$ cat config.mk
export PLATFORM = asap7
export DESIGN_NAME = mezcladora_multi
export DESIGN_NICKNAME = d
export VERILOG_FILES = /design/src/rtl/mezcladora_pkg.sv /design/src/rtl/mezcladora_multi_timer.sv /design/src/rtl/mezcladora_multi.sv
export SDC_FILE = /design/constraint.sdc
export NUM_CORES = 1
export LEC_CHECK = 0
export ABC_CLOCK_PERIOD_IN_PS = 585
export BUFFER_PORTS_ARGS = -buffer_cell BUFx2_ASAP7_75t_R
export CORE_MARGIN = 2.5
export CORE_UTILIZATION = 50
export CORNER = BC
export CTS_CLUSTER_DIAMETER = 8
export DETAILED_ROUTE_END_ITERATION = 10
export PLACE_DENSITY = 0.81
export SLEW_MARGIN = 25
export SYNTH_ARGS = -nofsm -noshare
export SYNTH_HDL_FRONTEND = slang
export SYNTH_SLANG_ARGS = --single-unit
$ cat constraint.sdc
# times in ps, capacitances in fF
create_clock -name Clk -period 585 [get_ports Clk]
set_input_delay 117 -clock Clk [delete_from_list [all_inputs] [get_ports Clk]]
set_output_delay 117 -clock Clk [all_outputs]
set_load 1 [all_outputs]
$ cat src/rtl/mezcladora_pkg.sv
// Shared types and helpers for the mixing-tank controller.
// Latency: n/a (declarations only).
// Backpressure: n/a.
package mezcladora_pkg;

  // Controller states; encoding values are fixed so they are stable in waveforms.
  typedef enum logic [2:0] {
    IDLE  = 3'd0,
    FILL  = 3'd1,
    MIX   = 3'd2,
    DRAIN = 3'd3,
    ERROR = 3'd4
  } state_t;

  // Bits needed to index n items, never less than one so a single valve still
  // gets a legal register width.
  function automatic int clog2(input int n);
    int r;
    r = 1;
    while ((1 << r) < n) r = r + 1;
    return r;
  endfunction

endpackage

$ cat src/rtl/mezcladora_multi_timer.sv
// Shared phase counter with synchronous clear, enable and terminal match.
// Latency: count updates on the clock edge; Match is combinational from the count.
// Backpressure: none; counts whenever enabled.
module mezcla_timer #(
  parameter int CNT_W = 8
) (
  input  logic             Clk,
  input  logic             Reset,
  input  logic             Clr,
  input  logic             En,
  input  logic [CNT_W-1:0] Cmp,
  output logic             Match
);

  logic [CNT_W-1:0] cnt;

  // Clear has priority over counting so a phase change always restarts at zero.
  always_ff @(posedge Clk) begin
    if (Reset || Clr) begin
      cnt <= '0;
    end else if (En) begin
      cnt <= cnt + CNT_W'(1);
    end
  end

  assign Match = (cnt == Cmp);

endmodule

$ cat src/rtl/mezcladora_multi.sv
// Mixing-tank sequencer: fill each ingredient, mix for a fixed time, then drain.
// Latency: outputs follow inputs by one clock (all decoded from registered state).
// Backpressure: none; sensor and button inputs are sampled every cycle.
module mezcladora_multi
  import mezcladora_pkg::*;
#(
  parameter int N_ING        = 3,
  parameter int CNT_W        = 8,
  parameter int MIX_TICKS    = 20,
  parameter int FILL_TIMEOUT = 200
) (
  input  logic             Clk,
  input  logic             Reset,
  input  logic             IN,
  input  logic             Abort,
  input  logic             Clr,
  input  logic [N_ING-1:0] P,
  output logic [N_ING-1:0] V,
  output logic             M,
  output logic             D,
  output logic             B,
  output logic             Busy,
  output logic             Err,
  output logic             Done
);

  localparam int               IDX_W    = clog2(N_ING);
  localparam logic [IDX_W-1:0] IDX_LAST = IDX_W'(N_ING - 1);
  localparam logic [CNT_W-1:0] CMP_FILL = CNT_W'(FILL_TIMEOUT - 1);
  localparam logic [CNT_W-1:0] CMP_MIX  = CNT_W'(MIX_TICKS - 1);

  state_t           state, state_n;
  logic [IDX_W-1:0] idx, idx_n;
  logic             aborted, aborted_n;
  logic             done_n;
  logic             p_nz;
  logic             cnt_clr, cnt_en, cnt_match;
  logic [CNT_W-1:0] cnt_cmp;

  // The single counter times the mix phase or guards fill/drain against a stuck sensor.
  assign cnt_cmp = (state == MIX) ? CMP_MIX : CMP_FILL;

  mezcla_timer #(.CNT_W(CNT_W)) u_timer (
    .Clk   (Clk),
    .Reset (Reset),
    .Clr   (cnt_clr),
    .En    (cnt_en),
    .Cmp   (cnt_cmp),
    .Match (cnt_match)
  );

  // State register plus the registered copy of "tank not empty" used by the
  // ERROR-state pump so no sensor reaches an output combinationally.
  always_ff @(posedge Clk) begin
    if (Reset) begin
      state   <= IDLE;
      idx     <= '0;
      aborted <= 1'b0;
      Done    <= 1'b0;
      p_nz    <= 1'b0;
    end else begin
      state   <= state_n;
      idx     <= idx_n;
      aborted <= aborted_n;
      Done    <= done_n;
      p_nz    <= |P;
    end
  end

  // Next-state logic; Abort beats timeout, and a sensor hit beats a fill timeout.
  always_comb begin
    state_n   = state;
    idx_n     = idx;
    aborted_n = aborted;
    done_n    = 1'b0;
    cnt_clr   = 1'b0;
    cnt_en    = 1'b0;
    case (state)
      IDLE: begin
        cnt_clr = 1'b1;
        if (IN) begin
          state_n = FILL;
          idx_n   = '0;
        end
      end
      FILL: begin
        if (Abort) begin
          state_n   = DRAIN;
          cnt_clr   = 1'b1;
          aborted_n = 1'b1;
        end else if (P[idx]) begin
          cnt_clr = 1'b1;
          if (idx == IDX_LAST) state_n = MIX;
          else                 idx_n   = idx + IDX_W'(1);
        end else if (cnt_match) begin
          state_n = ERROR;
          cnt_clr = 1'b1;
        end else begin
          cnt_en = 1'b1;
        end
      end
      MIX: begin
        if (Abort) begin
          state_n   = DRAIN;
          cnt_clr   = 1'b1;
          aborted_n = 1'b1;
        end else if (cnt_match) begin
          state_n = DRAIN;
          cnt_clr = 1'b1;
        end else begin
          cnt_en = 1'b1;
        end
      end
      DRAIN: begin
        if (P == '0) begin
          state_n   = IDLE;
          cnt_clr   = 1'b1;
          done_n    = ~aborted;
          aborted_n = 1'b0;
        end else if (cnt_match) begin
          state_n = ERROR;
          cnt_clr = 1'b1;
        end else begin
          cnt_en = 1'b1;
        end
      end
      ERROR: begin
        cnt_clr = 1'b1;
        if (Clr && (P == '0)) begin
          state_n   = IDLE;
          aborted_n = 1'b0;
        end
      end
      default: begin
        state_n = IDLE;
        cnt_clr = 1'b1;
      end
    endcase
  end

  // Output decode from registered state, stage index and registered tank level.
  always_comb begin
    V    = '0;
    M    = 1'b0;
    D    = 1'b0;
    B    = 1'b0;
    Err  = 1'b0;
    Busy = (state != IDLE);
    case (state)
      FILL:  V[idx] = 1'b1;
      MIX:   M = 1'b1;
      DRAIN: begin
        D = 1'b1;
        B = 1'b1;
      end
      ERROR: begin
        Err = 1'b1;
        D   = p_nz;
        B   = p_nz;
      end
      default: ;
    endcase
  end

endmodule

== Word-level counts from Yosys, hierarchy flattened ==
Index checks and enable logic that the tools add are counted.
Storage, ports and cells
  output and inout port bits: 9
  register bits after elaboration: 16
  bits of input ports: 8
  logic and storage cells: 82
Cells by class
  $lt $le $gt $ge: 2
  muxes and demuxes: 40
  reduce and logical (&&, ||, !) cells: 14
  add/sub/neg operators: 2
  eq/ne operators: 15
  bitwise operators: 3
Operator list (count)
  $mux 3: 10
  $mux 1: 17
  $pmux 3 s5: 1
  $ne 2x2->1 const B: 6
  $pmux 1 s3: 3
  $add 8x1->8 const B: 1
  $eq 8x8->1: 1
  $mux 2: 4
  $mux 8: 1
  $reduce_and 4->1: 2
  $eq 3x2->1 const B: 2
  $logic_not 3->1: 2
  $reduce_bool 3->1: 2
  $reduce_or 3->1: 2
  $reduce_and 5->1: 1
  $ne 4x4->1 const B: 1
  $pmux 2 s2: 1
  $eq 3x1->1 const B: 1
  $eq 3x3->1 const B: 1
  $lt 2x3->1 const B: 1
  $ne 3x3->1 const B: 1
  $not 1->1: 3
  $add 2x1->2 const B: 1
  $bmux 1 s2: 1
  other kinds (9): 10

== Longest topological paths before layout ==
Gate-level depths: netlist of the first run.
  word-level depth: 8
  gate-level depth with buffers: 9
  gate-level depth less buffers: 7

== By module ==
Synthesis of the first run repeated with hierarchy kept, for this count alone.
Second synthesis, totals
  cell total of the unflattened synthesis: 127
  area, all modules: 16.330 um^2
By module, submodules not included
  mezcladora_multi: area each 9.681 um^2, cells an instance 83, instances 1, seq. area each 2.333 um^2
  mezcla_timer: area each 6.648 um^2, cells an instance 44, instances 1, seq. area each 2.333 um^2

== Worst setup path before layout of the first run ==
Ideal clock, no wire load.
  path kind: input -> register
  start point: input P[0]
  end point: register u_timer.cnt[5]
  library setup time: 10.1 ps
  required time: 574.9 ps
  arrival: 262.5 ps
  setup slack: 312.4 ps
  buffers on the path: 1
  stages on the path: 7
  cell sequence: AND2x2 AO21x1 AOI211x1 OR2x2 OA211x2 BUFx6f OA211x2
On the way
  longest elaborated chain between the ends: 6
  elaborated cells on any way between the ends: 12
  those cells by class: 10 x mux; 2 x reduce/logical
RTL lines
  start, declared: line mezcladora_multi.sv:17  | input logic [N_ING-1:0] P,
  $bmux 1 s2: line mezcladora_multi.sv:91  | end else if (P[idx]) begin
  $mux 1 (not written as such): line mezcladora_multi.sv:91
  $mux 1: line mezcladora_multi.sv:91
  $mux 1: line mezcladora_multi.sv:87  | if (Abort) begin
  $pmux 1 s3: line mezcladora_multi.sv:78  | case (state)
  $logic_or 1x1->1: line mezcladora_multi_timer.sv:19  | if (Reset || Clr) begin
  end signal, assigned: line mezcladora_multi_timer.sv:22  | cnt <= cnt + CNT_W'(1);
  end, declared: line mezcladora_multi_timer.sv:15  | logic [CNT_W-1:0] cnt;
Parallel ways exist; a longest one is shown, timed or not. The select of a mux whose other input is x is not followed.
A chain may end at the register's enable or synchronous reset.

== Worst setup path in the final report of the first run ==
  start point: register state[2]
  end point: output V[2]
On the way
  longest elaborated chain between the ends: 2
RTL lines
  start, declared: line mezcladora_multi.sv:32  | state_t state, state_n;
  start signal, assigned: line mezcladora_multi.sv:62  | state <= state_n;
  $eq 3x1->1: line mezcladora_multi.sv:149  | case (state)
  $mux 3: line mezcladora_multi.sv:149
  end, declared: line mezcladora_multi.sv:18  | output logic [N_ING-1:0] V,
No other way between the ends.

==> results of run 1 <==
-- cells in the final DEF, fill, tap and decap left out, types with 3 or more instances in the layout --
master                 n
INVx1_ASAP7_75t_R     15
OR4x1_ASAP7_75t_R      4
AND5x1_ASAP7_75t_R     4
OR3x1_ASAP7_75t_R      8
AOI21x1_ASAP7_75t_R    5
OA211x2_ASAP7_75t_R    5
OAI21x1_ASAP7_75t_R    5
DFFHQNx1_ASAP7_75t_R  16
NOR2x1_ASAP7_75t_R     3
BUFx2_ASAP7_75t_R     19
AND2x2_ASAP7_75t_R     6
OR2x2_ASAP7_75t_R      3
OA21x2_ASAP7_75t_R     7
NAND2x1_ASAP7_75t_R   10
AND3x1_ASAP7_75t_R    13
AO21x1_ASAP7_75t_R    10
-- cell type report --
| cell class | count | area, sq um |
|---|---|---|
| fill | 157 | 12.3 |
| multi-input combinational | 99 | 10.5 |
| sequential | 16 | 4.67 |
| timing repair buffer | 16 | 1.17 |
| tap | 40 | 1.17 |
| inverter | 18 | 0.904 |
| clock buffer | 3 | 0.219 |
-- sequential cells by signal, summed over array words and instances, names as in the netlist --
register,flops
u_timer.cnt,8
p_nz,1
aborted,1
idx,2
state,3
Done,1
-- power by group --
group	internal (W)	switching, W
Clock	0.00000702	0.0000132
Combinational	0.0000136	0.0000146
Sequential	0.0000439	0.00000346
Total	0.0000644	0.0000312
-- final timing paths --
path | depth (start not counted) | startpoint | endpoint | slack [ps]
hold reg to reg | 1 | aborted$_SDFFE_PP0P_ | Done$_SDFF_PP0_ | 44
setup reg to reg | 7 | state[2]$_SDFFE_PP0P_ | u_timer.cnt[6]$_SDFFE_PP0P_ | 328
hold / removal | 1 | aborted$_SDFFE_PP0P_ | Done$_SDFF_PP0_ | 44
setup / recovery | 4 | state[2]$_SDFFE_PP0P_ | V[2] | 279
-- critical path: cells and delay by family (launching register included) --
kind,cells,cell delay (ps)
buf+inv,2,43
flops,1,63
simple gates,2,48
-- metrics by stage --
| stage | utilization, % | hold WS (ps) | worst slack [ps] | total power (W) | instances |
|---|---|---|---|---|---|
| after floorplan | - | 40.8 | 312 | 0.0000731 | 141 |
| after global placement | 59.6 | 43.1 | 295 | 0.0000766 | 189 |
| after detailed placement | 59.6 | 44.4 | 293 | 0.0000770 | 189 |
| after CTS | 60.3 | 44.6 | 282 | 0.0000956 | 192 |
| after global routing | 60.3 | 46.5 | 275 | 0.0000979 | 192 |
| final | 60.3 | 43.7 | 279 | 0.0000957 | 192 |
-- per-layer routing --
metal / track usage [%] / vias to the layer above
M1: - / 526
M2: 7.72 / 714
M3: 7.38 / 96
M4: 2.30 / 14
M5: 0.722 / 0
M6: 0 / 0
M7: 0 / -
-- cell families after synthesis --
family,after synthesis,synth area share [%]
simple gates,58,33.6
xor+xnor,2,1.90
buf+inv,26,9.94
compound gates,39,26.9
flops,16,27.7
==> metrics.txt, run 1 <==
# TYPE chip_impl_metric gauge
chip_impl_metric{name="drtIter0Drc",unit=""} 11
chip_impl_metric{name="detailed_place_hpwl",unit="um"} 295
chip_impl_info{name="synth.cells.most_frequent",value="16 x DFFHQNx1_ASAP7_75t_R, 15 x INVx1_ASAP7_75t_R, 13 x AND3x1_ASAP7_75t_R"} 1
chip_impl_metric{name="placed_cell_area",unit="sq um"} 18.4
chip_impl_metric{name="wire_length_on_m4",unit="um"} 49
chip_impl_metric{name="postSynthRegisterBits",unit=""} 16
chip_impl_info{name="grt_setup_unrepaired",value="false"} 1
chip_impl_metric{name="syn-mean-instance-area",unit="sq um"} 0.120
chip_impl_metric{name="route.vias.total",unit=""} 1350
chip_impl_metric{name="vdd.ir_drop.worst",unit="mV"} 3.19
chip_impl_metric{name="globalRoute.totalOverflow",unit=""} 0
chip_impl_info{name="routed.top_layer",value="M5"} 1
chip_impl_metric{name="core.rowCount",unit=""} 20
chip_impl_info{name="critical_path.endpoint_type",value="output pin"} 1
chip_impl_metric{name="number_of_standard_cells_after_synthesis",unit=""} 141
chip_impl_metric{name="finalCritPeriodShare",unit="%"} 52.3
chip_impl_metric{name="die_width",unit="um"} 10.8
chip_impl_metric{name="cap_viol_max_count",unit=""} 0
chip_impl_info{name="critPathLaunchType",value="flop"} 1
chip_impl_info{name="slowest_stage",value="DFFHQNx1_ASAP7_75t_R"} 1
chip_impl_metric{name="yosys.area.top_type_share",unit="%"} 27.7
chip_impl_metric{name="ioPinCount",unit=""} 17
chip_impl_metric{name="power_per_cell_area",unit="nW/um^2"} 5130
chip_impl_metric{name="cts_max_level",unit=""} 1
chip_impl_metric{name="cellLeakagePower",unit="nW"} 11.2
chip_impl_metric{name="cp.arrival",unit="ps"} 189
chip_impl_metric{name="die_area",unit="sq um"} 117
chip_impl_info{name="tritoncts",value="built"} 1
chip_impl_metric{name="wl_m3",unit="um"} 174
chip_impl_metric{name="clock_sink_count",unit=""} 16
chip_impl_metric{name="netlist-cell-type-count",unit=""} 34
chip_impl_metric{name="area_delta_synth_final",unit="%"} 10.5
chip_impl_metric{name="routabilityCongestion",unit=""} 0.492
chip_impl_info{name="synth_most_common_cell",value="DFFHQNx1_ASAP7_75t_R"} 1
chip_impl_metric{name="dr.pass1.iters",unit=""} 3
chip_impl_metric{name="port-buffer-count",unit=""} 16
chip_impl_info{name="synth_ff_type",value="DFFHQNx1_ASAP7_75t_R"} 1
chip_impl_metric{name="antenna_cells_inserted",unit=""} 0
chip_impl_metric{name="via_per_inst",unit=""} 7.03
chip_impl_metric{name="design_area",unit="sq um"} 18.6
chip_impl_metric{name="cts_max_path_bufs",unit=""} 2
chip_impl_metric{name="grt_usage",unit="%"} 3.73
chip_impl_metric{name="hold_buffers",unit=""} 0
chip_impl_metric{name="cts_resized",unit=""} 0
chip_impl_metric{name="fp.dieH",unit="um"} 10.8
chip_impl_metric{name="grt_pass1_vias",unit=""} 1224
chip_impl_info{name="hp-class",value="reg2reg"} 1
chip_impl_info{name="cts_root_buf",value="BUFx2_ASAP7_75t_R"} 1
chip_impl_metric{name="core_region_area",unit="sq um"} 30.9
chip_impl_metric{name="drive_gt1_share",unit="%"} 32.2
chip_impl_info{name="yosysTopAreaCell",value="DFFHQNx1_ASAP7_75t_R"} 1
chip_impl_metric{name="clk_latency",unit="ps"} 33
chip_impl_metric{name="worst_slew_margin_rel",unit="%"} 77.3
chip_impl_metric{name="postCtsSetupBuffers",unit=""} 0
chip_impl_metric{name="average_wire_per_cell_in_the_routed_design",unit="um"} 1.88
chip_impl_metric{name="total_of_endpoints_with_negative_setup_slack_in_the_final_report",unit=""} 0
chip_impl_metric{name="wl",unit="um"} 360
chip_impl_info{name="worstPathCellList",value="INVx2, OR3x1, NOR2x1, BUFx2"} 1
chip_impl_metric{name="drc",unit=""} 0
chip_impl_metric{name="worst_slew_pin_slew",unit="ps"} 72.6
chip_impl_metric{name="syn-num-nets",unit=""} 149
chip_impl_metric{name="grt_max_degree",unit=""} 12
chip_impl_info{name="status",value="finished clean"} 1
chip_impl_metric{name="async_flop_share",unit="%"} 0
chip_impl_metric{name="yosysWarnings",unit=""} 1
chip_impl_metric{name="finalHoldViolCount",unit=""} 0
chip_impl_metric{name="worst_path_largest_cell_delay",unit="ps"} 63
chip_impl_metric{name="syn-cell-area",unit="sq um"} 16.9
chip_impl_metric{name="tritoncts.num_buffers",unit=""} 3
chip_impl_metric{name="grt_first_pass_wirelength",unit="um"} 566
chip_impl_metric{name="wl_m2",unit="um"} 125
chip_impl_metric{name="route.antenna.remaining_nets",unit=""} 0
chip_impl_metric{name="critical_path.max_fanout",unit=""} 11
chip_impl_metric{name="timing.final.crit_period",unit="ps"} 306
chip_impl_metric{name="critical_path_required",unit="ps"} 468
chip_impl_info{name="netlist_top_cells_area",value="DFFHQNx1_ASAP7_75t_R 28%, AND3x1_ASAP7_75t_R 6.7%, AO21x1_ASAP7_75t_R 5.2%, NAND2x1_ASAP7_75t_R 5.2%, OA21x2_ASAP7_75t_R 4.2%"} 1
chip_impl_metric{name="initial_core_util",unit="%"} 54.6
chip_impl_metric{name="synth-seq-area-share",unit="%"} 27.7
chip_impl_metric{name="clk_pin_slew_worst_paths",unit="ps"} 21
chip_impl_metric{name="finalClockSkew",unit="ps"} 2.08
chip_impl_metric{name="fin_setup_tns",unit="ps"} 0
chip_impl_metric{name="finalNetCount",unit=""} 162
chip_impl_metric{name="fmax",unit="MHz"} 3270
chip_impl_metric{name="slew_viol_final",unit=""} 0
chip_impl_info{name="criticalPathCategory",value="reg2out"} 1
Power figures use the tool's default switching activity.
==> run 2, diff against run 1 <==
--- a/config.mk
+++ b/config.mk
@@ -5,7 +5,8 @@
 export SDC_FILE = /design/constraint.sdc
 export NUM_CORES = 1
 export LEC_CHECK = 0
-export ABC_CLOCK_PERIOD_IN_PS = 585
+export ABC_AREA = 1
+export ABC_CLOCK_PERIOD_IN_PS = 290
 export BUFFER_PORTS_ARGS = -buffer_cell BUFx2_ASAP7_75t_R
 export CORE_MARGIN = 2.5
 export CORE_UTILIZATION = 50
==> constraint.sdc (replaced) <==
# times in ps, capacitances in fF
create_clock -name Clk -period 290 [get_ports Clk]
set_input_delay 58 -clock Clk [delete_from_list [all_inputs] [get_ports Clk]]
set_output_delay 58 -clock Clk [all_outputs]
set_load 1 [all_outputs]
==> run 2 against run 1 <==
Total power increased to 5.4 times the previous value. Global-route usage decreased by 0.47 points. Critical path type unchanged. Combinational power increased to 11 times the previous value. Synthesized cell count increased by 6.4%. Clock power increased to 2.5 times the previous value. Sequential share of layout area decreased by 2.4 points. Synthesized area increased by 7.3%. Count of clock-buffer cells in the layout increased by 1. Non-clock buffer count unchanged.
==> metrics.txt, run 2 <==
# TYPE chip_impl_metric gauge
chip_impl_info{name="cts_root_buf",value="BUFx2_ASAP7_75t_R"} 1
chip_impl_metric{name="ioPinCount",unit=""} 17
chip_impl_metric{name="critical_path_required",unit="ps"} 232
chip_impl_metric{name="globalRoute.totalOverflow",unit=""} 0
chip_impl_info{name="synth_ff_type",value="DFFHQNx1_ASAP7_75t_R"} 1
chip_impl_metric{name="hold_buffers",unit=""} 0
chip_impl_info{name="critical_path.endpoint_type",value="output pin"} 1
chip_impl_metric{name="async_flop_share",unit="%"} 0
chip_impl_metric{name="clk_pin_slew_worst_paths",unit="ps"} 23
chip_impl_metric{name="tritoncts.num_buffers",unit=""} 3
chip_impl_metric{name="finalNetCount",unit=""} 176
chip_impl_metric{name="drc",unit=""} 0
chip_impl_metric{name="grt_first_pass_wirelength",unit="um"} 528
chip_impl_metric{name="syn-cell-area",unit="sq um"} 18.1
chip_impl_info{name="criticalPathCategory",value="reg2out"} 1
chip_impl_metric{name="synth-seq-area-share",unit="%"} 25.8
chip_impl_metric{name="fin_setup_tns",unit="ps"} 0
chip_impl_metric{name="area_delta_synth_final",unit="%"} 13.9
chip_impl_metric{name="grt_max_degree",unit=""} 10
chip_impl_metric{name="netlist-cell-type-count",unit=""} 28
chip_impl_metric{name="layout.core_utilization",unit="%"} 61.2
chip_impl_info{name="slowest_stage",value="DFFHQNx1_ASAP7_75t_R"} 1
chip_impl_metric{name="detailed_place_hpwl",unit="um"} 267
chip_impl_metric{name="worst_slew_margin_rel",unit="%"} 79.6
chip_impl_metric{name="design_area",unit="sq um"} 20.6
chip_impl_info{name="yosysTopAreaCell",value="DFFHQNx1_ASAP7_75t_R"} 1
chip_impl_metric{name="yosysWarnings",unit=""} 1
chip_impl_metric{name="dr.pass1.iters",unit=""} 2
chip_impl_metric{name="finalHoldViolCount",unit=""} 0
chip_impl_info{name="grt_setup_unrepaired",value="false"} 1
chip_impl_metric{name="ff_latch_area",unit="sq um"} 4.67
chip_impl_metric{name="worst_slew_pin_slew",unit="ps"} 65.4
chip_impl_metric{name="finalClockSkew",unit="ps"} 2.59
chip_impl_metric{name="r2r_cells",unit=""} 7
chip_impl_metric{name="drtIter0Drc",unit=""} 16
chip_impl_metric{name="rrSetupSlack",unit="ps"} 86
chip_impl_info{name="top_register",value="u_timer.cnt"} 1
chip_impl_metric{name="core_region_area",unit="sq um"} 33.7
chip_impl_metric{name="port-buffer-count",unit=""} 16
chip_impl_metric{name="worst_path_largest_cell_delay",unit="ps"} 56
chip_impl_info{name="critPathLaunchType",value="flop"} 1
chip_impl_info{name="commonest_cells_after_routing_fill_and_taps_aside",value="19 x NAND2x1_ASAP7_75t_R, 19 x BUFx2_ASAP7_75t_R, 18 x AOI21x1_ASAP7_75t_R, 17 x INVx1_ASAP7_75t_R, 16 x DFFHQNx1_ASAP7_75t_R"} 1
chip_impl_info{name="hp-class",value="in2reg"} 1
chip_impl_metric{name="die_area",unit="sq um"} 121
chip_impl_metric{name="route.vias.total",unit=""} 1216
chip_impl_metric{name="total_of_endpoints_with_negative_setup_slack_in_the_final_report",unit=""} 0
chip_impl_metric{name="cts_resized",unit=""} 0
chip_impl_metric{name="wl",unit="um"} 300
chip_impl_metric{name="syn-mean-instance-area",unit="sq um"} 0.121
chip_impl_metric{name="finalCritPeriodShare",unit="%"} 86.2
chip_impl_metric{name="die_width",unit="um"} 11.0
chip_impl_metric{name="critical_path.max_fanout",unit=""} 6
chip_impl_metric{name="routabilityCongestion",unit=""} 0.494
chip_impl_metric{name="cap_viol_max_count",unit=""} 0
chip_impl_metric{name="cts_max_level",unit=""} 1
chip_impl_info{name="cp-startpoint",value="state[2]$_SDFFE_PP0P_"} 1
chip_impl_metric{name="cellLeakagePower",unit="nW"} 12.3
chip_impl_metric{name="slew_viol_final",unit=""} 0
chip_impl_metric{name="via_per_inst",unit=""} 5.82
chip_impl_metric{name="power_per_cell_area",unit="nW/um^2"} 25100
chip_impl_metric{name="max_reg_flops",unit=""} 8
chip_impl_metric{name="hold_slack",unit="ps"} 36.2
chip_impl_metric{name="grt_usage",unit="%"} 3.26
chip_impl_info{name="synth.cells.most_frequent",value="19 x NAND2x1_ASAP7_75t_R, 18 x AOI21x1_ASAP7_75t_R, 17 x INVx1_ASAP7_75t_R"} 1
chip_impl_metric{name="average_wire_per_cell_in_the_routed_design",unit="um"} 1.44
chip_impl_metric{name="clk_latency",unit="ps"} 33
chip_impl_metric{name="multiInputGateArea",unit="sq um"} 11.9
chip_impl_metric{name="yosys.area.top_type_share",unit="%"} 25.8
chip_impl_info{name="cp-endpoint",value="V[1]"} 1
chip_impl_metric{name="vdd.ir_drop.worst",unit="mV"} 4.56
chip_impl_metric{name="antenna_cells_inserted",unit=""} 0
chip_impl_metric{name="syn-num-nets",unit=""} 158
chip_impl_metric{name="fp.dieH",unit="um"} 11.0
chip_impl_metric{name="core.rowCount",unit=""} 21
chip_impl_metric{name="postSynthRegisterBits",unit=""} 16
chip_impl_info{name="status",value="finished clean"} 1
chip_impl_metric{name="route.antenna.remaining_nets",unit=""} 0
chip_impl_info{name="worstPathCellList",value="NAND2x1, INVx3, NAND2x2, INVx4, AND3x1, BUFx2"} 1
chip_impl_metric{name="number_of_standard_cells_after_synthesis",unit=""} 150
chip_impl_metric{name="grt_pass1_vias",unit=""} 1243
chip_impl_info{name="layout_top_registers",value="u_timer.cnt (8), state (3), idx (2)"} 1
chip_impl_info{name="tritoncts",value="built"} 1
chip_impl_info{name="rr_startpoint",value="state[2]$_SDFFE_PP0P_"} 1
chip_impl_metric{name="fmax",unit="MHz"} 4000
chip_impl_metric{name="timing.final.crit_period",unit="ps"} 250
chip_impl_metric{name="cp.arrival",unit="ps"} 192
chip_impl_info{name="worstReg2RegEnd",value="u_timer.cnt[7]$_SDFFE_PP0P_"} 1
chip_impl_metric{name="drive_gt1_share",unit="%"} 31.1
chip_impl_info{name="netlist_top_cells_area",value="DFFHQNx1_ASAP7_75t_R 26%, AOI21x1_ASAP7_75t_R 12%, NAND2x1_ASAP7_75t_R 9.2%, OAI21x1_ASAP7_75t_R 6.4%, NOR2x1_ASAP7_75t_R 5.8%"} 1
chip_impl_metric{name="cts_max_path_bufs",unit=""} 2
chip_impl_metric{name="postCtsSetupBuffers",unit=""} 0
chip_impl_metric{name="initial_core_util",unit="%"} 53.7
chip_impl_metric{name="clock_sink_count",unit=""} 16
chip_impl_metric{name="placed_cell_area",unit="sq um"} 20.3
chip_impl_metric{name="fillers",unit=""} 180
chip_impl_info{name="synth_most_common_cell",value="NAND2x1_ASAP7_75t_R"} 1
-- run 2: cell types whose count changed in the layout (fill, tap and decap cells not counted), sizes merged, moves of 7 or more --
cell	delta
AOI21	+13
OR3	-8
AND3	-7
NOR2	+11
NAND2	+12
INV	+8
-- run 2: worst min path at each step --
stage | slack, ps | endpoint | startpoint | cells past startpoint
2_1_floorplan | 35 | aborted$_SDFFE_PP0P_ | aborted$_SDFFE_PP0P_ | 1
3_3_place_gp | 36 | aborted$_SDFFE_PP0P_ | aborted$_SDFFE_PP0P_ | 1
3_5_place_dp | 37 | aborted$_SDFFE_PP0P_ | aborted$_SDFFE_PP0P_ | 1
4_1_cts | 36 | state[0]$_SDFFE_PP0P_ | Reset | 2
5_1_grt | 37 | state[0]$_SDFFE_PP0P_ | Reset | 2
6_report | 36 | state[0]$_SDFFE_PP0P_ | Reset | 2
-- run 2: final cells by class --
type	instances	area share, %
inverter	26	6.58
timing repair buffer	16	5.66
tap	42	5.94
sequential	16	22.6
clock buffer	4	1.63
multi-input combinational	105	57.5
-- run 2: critical path, delay by kind of cell (launching register included) --
| kind | cells | cell delay (ps) |
|---|---|---|
| AND/OR/NAND/NOR | 3 | 64 |
| flip-flops | 1 | 56 |
| buffers and inverters | 3 | 37 |
-- run 2: metal layers --
layer / up-vias / wire, um / track usage, %
M2: 646 / 121 / 7.08
M5: 0 / 7 / 0.838
M1: 515 / - / -
M6: 0 / 0 / 0
M7: - / 0 / 0
M4: 8 / 34 / 2.04
M3: 47 / 137 / 5.96
-- run 2: cell families after synthesis --
logic type                after synthesis  synth area share (%)
and+or+nand+nor                        60                  35.3
DFF                                    16                  25.8
buffers and inverters                  29                  8.70
xor gates and xnor gates                6                  5.32
AOI/OAI and AO/OA                      39                  24.9
-- run 2: where the power goes --
part           leakage, nW  switching (W)  internal, W
combinational         9.46       0.000188     0.000115
clock                0.217      0.0000284    0.0000223
sequential            2.60      0.0000357     0.000128
-- run 2: metrics by stage --
| step | total power [W] | setup slack, ps | cells |
|---|---|---|---|
| global placement | 0.000469 | 83.8 | 205 |
| CTS | 0.000521 | 40.9 | 209 |
| floorplan | 0.000433 | 95.4 | 150 |
| global route | 0.000539 | 34.3 | 209 |
| detailed placement | 0.000472 | 80.7 | 205 |
| finish | 0.000517 | 40.0 | 209 |
==> run 3, diff against run 2 <==
--- a/config.mk
+++ b/config.mk
@@ -14,7 +14,10 @@
 export CTS_CLUSTER_DIAMETER = 8
 export DETAILED_ROUTE_END_ITERATION = 10
 export PLACE_DENSITY = 0.81
+export SKIP_LAST_GASP = 1
 export SLEW_MARGIN = 25
 export SYNTH_ARGS = -nofsm -noshare
 export SYNTH_HDL_FRONTEND = slang
+export SYNTH_HIERARCHICAL = 1
+export SYNTH_MINIMUM_KEEP_SIZE = 0
 export SYNTH_SLANG_ARGS = --single-unit
==> run 3 against run 2 <==
Clock power is 2% lower. Critical endpoint is now u_timer/cnt[5]$_SDFFE_PP0P_. Global-route usage is 0.13 points higher. Worst hold slack better by 1.1 ps. First-iteration DRC count is 6.3% lower.
==> metrics.txt, run 3 <==
# TYPE chip_impl_metric gauge
chip_impl_metric{name="cp.arrival",unit="ps"} 307
chip_impl_info{name="rr_startpoint",value="state[1]$_SDFFE_PP0P_"} 1
chip_impl_metric{name="synth-seq-area-share",unit="%"} 25.1
chip_impl_metric{name="timing.hold.worst_path_depth",unit=""} 2
chip_impl_metric{name="postSynthRegisterBits",unit=""} 16
chip_impl_info{name="synth.cells.most_frequent",value="19 x INVx1_ASAP7_75t_R, 16 x DFFHQNx1_ASAP7_75t_R, 14 x AOI21x1_ASAP7_75t_R"} 1
chip_impl_metric{name="average_wire_per_cell_in_the_routed_design",unit="um"} 1.49
chip_impl_metric{name="intPower",unit="W"} 0.000205
chip_impl_metric{name="worst_slew_pin_slew",unit="ps"} 46.8
chip_impl_metric{name="postCtsSetupBuffers",unit=""} 0
chip_impl_metric{name="wl",unit="um"} 322
chip_impl_metric{name="number_of_standard_cells_after_synthesis",unit=""} 150
chip_impl_metric{name="ioPinCount",unit=""} 17
chip_impl_metric{name="fin_setup_tns",unit="ps"} 0
chip_impl_metric{name="clk_pin_slew_worst_paths",unit="ps"} 22
chip_impl_info{name="layout_top_registers",value="u_timer/cnt (8), state (3), idx (2)"} 1
chip_impl_metric{name="p_seq_share",unit="%"} 29.6
chip_impl_metric{name="yosys.area.top_type_share",unit="%"} 25.1
chip_impl_metric{name="cellLeakagePower",unit="nW"} 13.6
chip_impl_info{name="cts_root_buf",value="BUFx2_ASAP7_75t_R"} 1
chip_impl_info{name="top_register",value="u_timer/cnt"} 1
chip_impl_metric{name="critical_path.max_fanout",unit=""} 6
chip_impl_metric{name="die_width",unit="um"} 11.1
chip_impl_metric{name="clk_latency",unit="ps"} 32
chip_impl_metric{name="syn-cell-area",unit="sq um"} 18.6
chip_impl_metric{name="syn-mean-instance-area",unit="sq um"} 0.124
chip_impl_metric{name="rrSetupSlack",unit="ps"} 9
chip_impl_info{name="grt_setup_unrepaired",value="false"} 1
chip_impl_metric{name="hold_buffers",unit=""} 0
chip_impl_metric{name="initial_core_util",unit="%"} 54.3
chip_impl_info{name="yosysTopAreaCell",value="DFFHQNx1_ASAP7_75t_R"} 1
chip_impl_metric{name="cts_max_path_bufs",unit=""} 2
chip_impl_info{name="layout.cells.most_common",value="BUFx2_ASAP7_75t_R"} 1
chip_impl_metric{name="grt_first_pass_wirelength",unit="um"} 550
chip_impl_info{name="tritoncts",value="built"} 1
chip_impl_metric{name="detailed_place_hpwl",unit="um"} 288
chip_impl_metric{name="power.clock.fraction",unit="%"} 13.5
chip_impl_info{name="worstReg2RegEnd",value="u_timer/cnt[5]$_SDFFE_PP0P_"} 1
chip_impl_info{name="hp-class",value="in2reg"} 1
chip_impl_metric{name="route.antenna.remaining_nets",unit=""} 0
chip_impl_info{name="status",value="finished clean"} 1
chip_impl_info{name="critical_path.endpoint_type",value="flop"} 1
chip_impl_metric{name="antenna_cells_inserted",unit=""} 0
chip_impl_metric{name="netlist-cell-type-count",unit=""} 30
chip_impl_metric{name="worst_slew_margin_rel",unit="%"} 85.4
chip_impl_metric{name="drc",unit=""} 0
chip_impl_metric{name="fp.dieH",unit="um"} 11.1
chip_impl_info{name="slowest_stage",value="DFFHQNx1_ASAP7_75t_R"} 1
chip_impl_metric{name="finalHoldViolCount",unit=""} 0
chip_impl_metric{name="crit_buf_inv",unit=""} 2
chip_impl_metric{name="finalClockSkew",unit="ps"} 2.20
chip_impl_metric{name="vdd.ir_drop.worst",unit="mV"} 3.29
chip_impl_info{name="min_to",value="idx[1]$_SDFFE_PP0P_"} 1
chip_impl_metric{name="via_per_inst",unit=""} 5.60
chip_impl_metric{name="placed_cell_area",unit="sq um"} 21.3
chip_impl_metric{name="routabilityCongestion",unit=""} 0.502
chip_impl_metric{name="grt_pass1_vias",unit=""} 1191
chip_impl_info{name="criticalPathCategory",value="reg2reg"} 1
chip_impl_metric{name="die_area",unit="sq um"} 123
chip_impl_info{name="netlist_top_cells_area",value="DFFHQNx1_ASAP7_75t_R 25%, AOI21x1_ASAP7_75t_R 8.8%, XNOR2x2_ASAP7_75t_R 6.9%, NOR2x1_ASAP7_75t_R 6.1%, NAND2x1_ASAP7_75t_R 5.6%"} 1
chip_impl_info{name="commonest_cells_after_routing_fill_and_taps_aside",value="19 x BUFx2_ASAP7_75t_R, 18 x INVx1_ASAP7_75t_R, 15 x DFFHQNx1_ASAP7_75t_R, 14 x AOI21x1_ASAP7_75t_R"} 1
chip_impl_info{name="crit_family",value="simple AND/OR/NAND/NOR gates"} 1
chip_impl_info{name="holdCritStartpoint",value="Reset"} 1
chip_impl_info{name="cp_most_frequent_cell",value="NOR2x2_ASAP7_75t_R"} 1
chip_impl_metric{name="globalRoute.totalOverflow",unit=""} 0
chip_impl_info{name="worstPathCellList",value="INVx1, AND3x4, INVx4, XNOR2x2, OR4x1, NOR2x2, NOR2x1, NAND2x1, NAND3x2, NAND3x2, NOR2x2, AO21x2, NOR2x2"} 1
chip_impl_metric{name="r2r_cells",unit=""} 13
chip_impl_metric{name="switchingPower",unit="W"} 0.000160
chip_impl_metric{name="grt_max_degree",unit=""} 10
chip_impl_metric{name="finalNetCount",unit=""} 183
chip_impl_metric{name="cts_max_level",unit=""} 1
chip_impl_info{name="critPathLaunchType",value="flop"} 1
chip_impl_info{name="synth_most_common_cell",value="INVx1_ASAP7_75t_R"} 1
chip_impl_metric{name="fmax",unit="MHz"} 3560
chip_impl_metric{name="async_flop_share",unit="%"} 0
chip_impl_metric{name="dr.pass1.iters",unit=""} 2
chip_impl_metric{name="power_per_cell_area",unit="nW/um^2"} 16800
chip_impl_metric{name="sw_frac_of_total",unit="%"} 43.9
chip_impl_metric{name="timing.final.crit_period",unit="ps"} 281
chip_impl_metric{name="grt_usage",unit="%"} 3.39
chip_impl_metric{name="port-buffer-count",unit=""} 16
chip_impl_metric{name="slew_viol_final",unit=""} 0
chip_impl_metric{name="design_area",unit="sq um"} 21.7
chip_impl_metric{name="tritoncts.num_buffers",unit=""} 3
chip_impl_metric{name="core_region_area",unit="sq um"} 34.3
chip_impl_metric{name="cap_viol_max_count",unit=""} 0
chip_impl_metric{name="power_frac_comb",unit="%"} 56.9
chip_impl_metric{name="yosysWarnings",unit=""} 33
chip_impl_metric{name="total_of_endpoints_with_negative_setup_slack_in_the_final_report",unit=""} 0
chip_impl_metric{name="route.vias.total",unit=""} 1209
chip_impl_metric{name="finalCritPeriodShare",unit="%"} 96.8
chip_impl_metric{name="critical_path_required",unit="ps"} 316
chip_impl_metric{name="core.rowCount",unit=""} 21
chip_impl_info{name="synth_ff_type",value="DFFHQNx1_ASAP7_75t_R"} 1
chip_impl_metric{name="drtIter0Drc",unit=""} 15
chip_impl_metric{name="clock_sink_count",unit=""} 16
chip_impl_metric{name="worst_path_largest_cell_delay",unit="ps"} 42
chip_impl_metric{name="max_reg_flops",unit=""} 8
chip_impl_metric{name="area_delta_synth_final",unit="%"} 16.8
chip_impl_metric{name="drive_gt1_share",unit="%"} 39.7
## run 3: changes by cell type in the layout (fill, tap and decap cells not counted), moves of 4 or more
cell                 previous run  this run
XOR2x2_ASAP7_75t_R              4         0
NOR2x2_ASAP7_75t_R              2         8
BUFx3_ASAP7_75t_R               0         4
NAND2x1_ASAP7_75t_R            19        12
AOI21x1_ASAP7_75t_R            18        14
XNOR2x2_ASAP7_75t_R             2         8
## run 3: kinds of logic after synthesis
logic type | synth area share, %
AND/OR/NAND/NOR | 40.0
buffers and inverters | 9.33
AO/OA/AOI/OAI | 18.2
flip-flops | 25.1
XOR/XNOR | 6.90
other | 0.470
## run 3: power by group through the flow
stage / combinational [W] / sequential, W / clock, W
floorplan: 0.000168 / 0.000118 / 0
global placement: 0.000206 / 0.000111 / 0
detailed placement: 0.000209 / 0.000111 / 0
CTS: 0.000209 / 0.000108 / 0.0000514
global route: 0.000217 / 0.000109 / 0.0000535
finish: 0.000208 / 0.000108 / 0.0000495
## run 3: metrics by stage
step | worst slack [ps] | util (%) | hold WS (ps) | instances | power (W)
2_1_floorplan | 0.857 | - | 36.7 | 152 | 0.000285
3_3_place_gp | 5.53 | 62.2 | 39.7 | 212 | 0.000318
3_5_place_dp | 1.48 | 62.2 | 39.6 | 212 | 0.000320
4_1_cts | 4.11 | 63.2 | 36.8 | 216 | 0.000369
5_1_grt | 0.754 | 63.4 | 36.1 | 216 | 0.000379
6_report | 9.23 | 63.4 | 37.4 | 216 | 0.000366
## run 3: worst max-delay path by stage
stage,slack (ps),endpoint,cells after the start,from
finish,9,u_timer/cnt[5]$_SDFFE_PP0P_,13,state[1]$_SDFFE_PP0P_
CTS,4,u_timer/cnt[5]$_SDFFE_PP0P_,13,state[1]$_SDFFE_PP0P_
detailed placement,1,u_timer/cnt[5]$_SDFFE_PP0P_,13,state[1]$_SDFFE_PP0P_
floorplan,0.9,u_timer/cnt[5]$_SDFFE_PP0P_,12,state[0]$_SDFFE_PP0P_
global placement,6,u_timer/cnt[5]$_SDFFE_PP0P_,13,state[1]$_SDFFE_PP0P_
global route,0.8,u_timer/cnt[5]$_SDFFE_PP0P_,13,state[1]$_SDFFE_PP0P_
## run 3: repair_timing
action,CTS,global route
endpoints found under the setup margin,0,2
resized for setup,0,1
hold endpoints to repair,0,0
## run 3: layout make-up
| cell class | instances | area, sq um |
|---|---|---|
| inverters | 30 | 1.62 |
| tie cells | 4 | 0.175 |
| fillers | 179 | 12.6 |
| flip-flops and latches | 16 | 4.68 |
| repair buffers | 20 | 1.52 |
| clock buffers | 4 | 0.335 |
| well taps | 42 | 1.22 |
| multi-input cells | 100 | 12.2 |
## run 3: metal layers
metal  wire (um)  share of wire (%)  global-route usage (%)
M6             0                  0                       0
M3           167                 52                    7.20
M7             0                  0                       0
M5             9                2.8                   0.700
M4            22                6.8                    1.40
M2           123                 38                    7.01
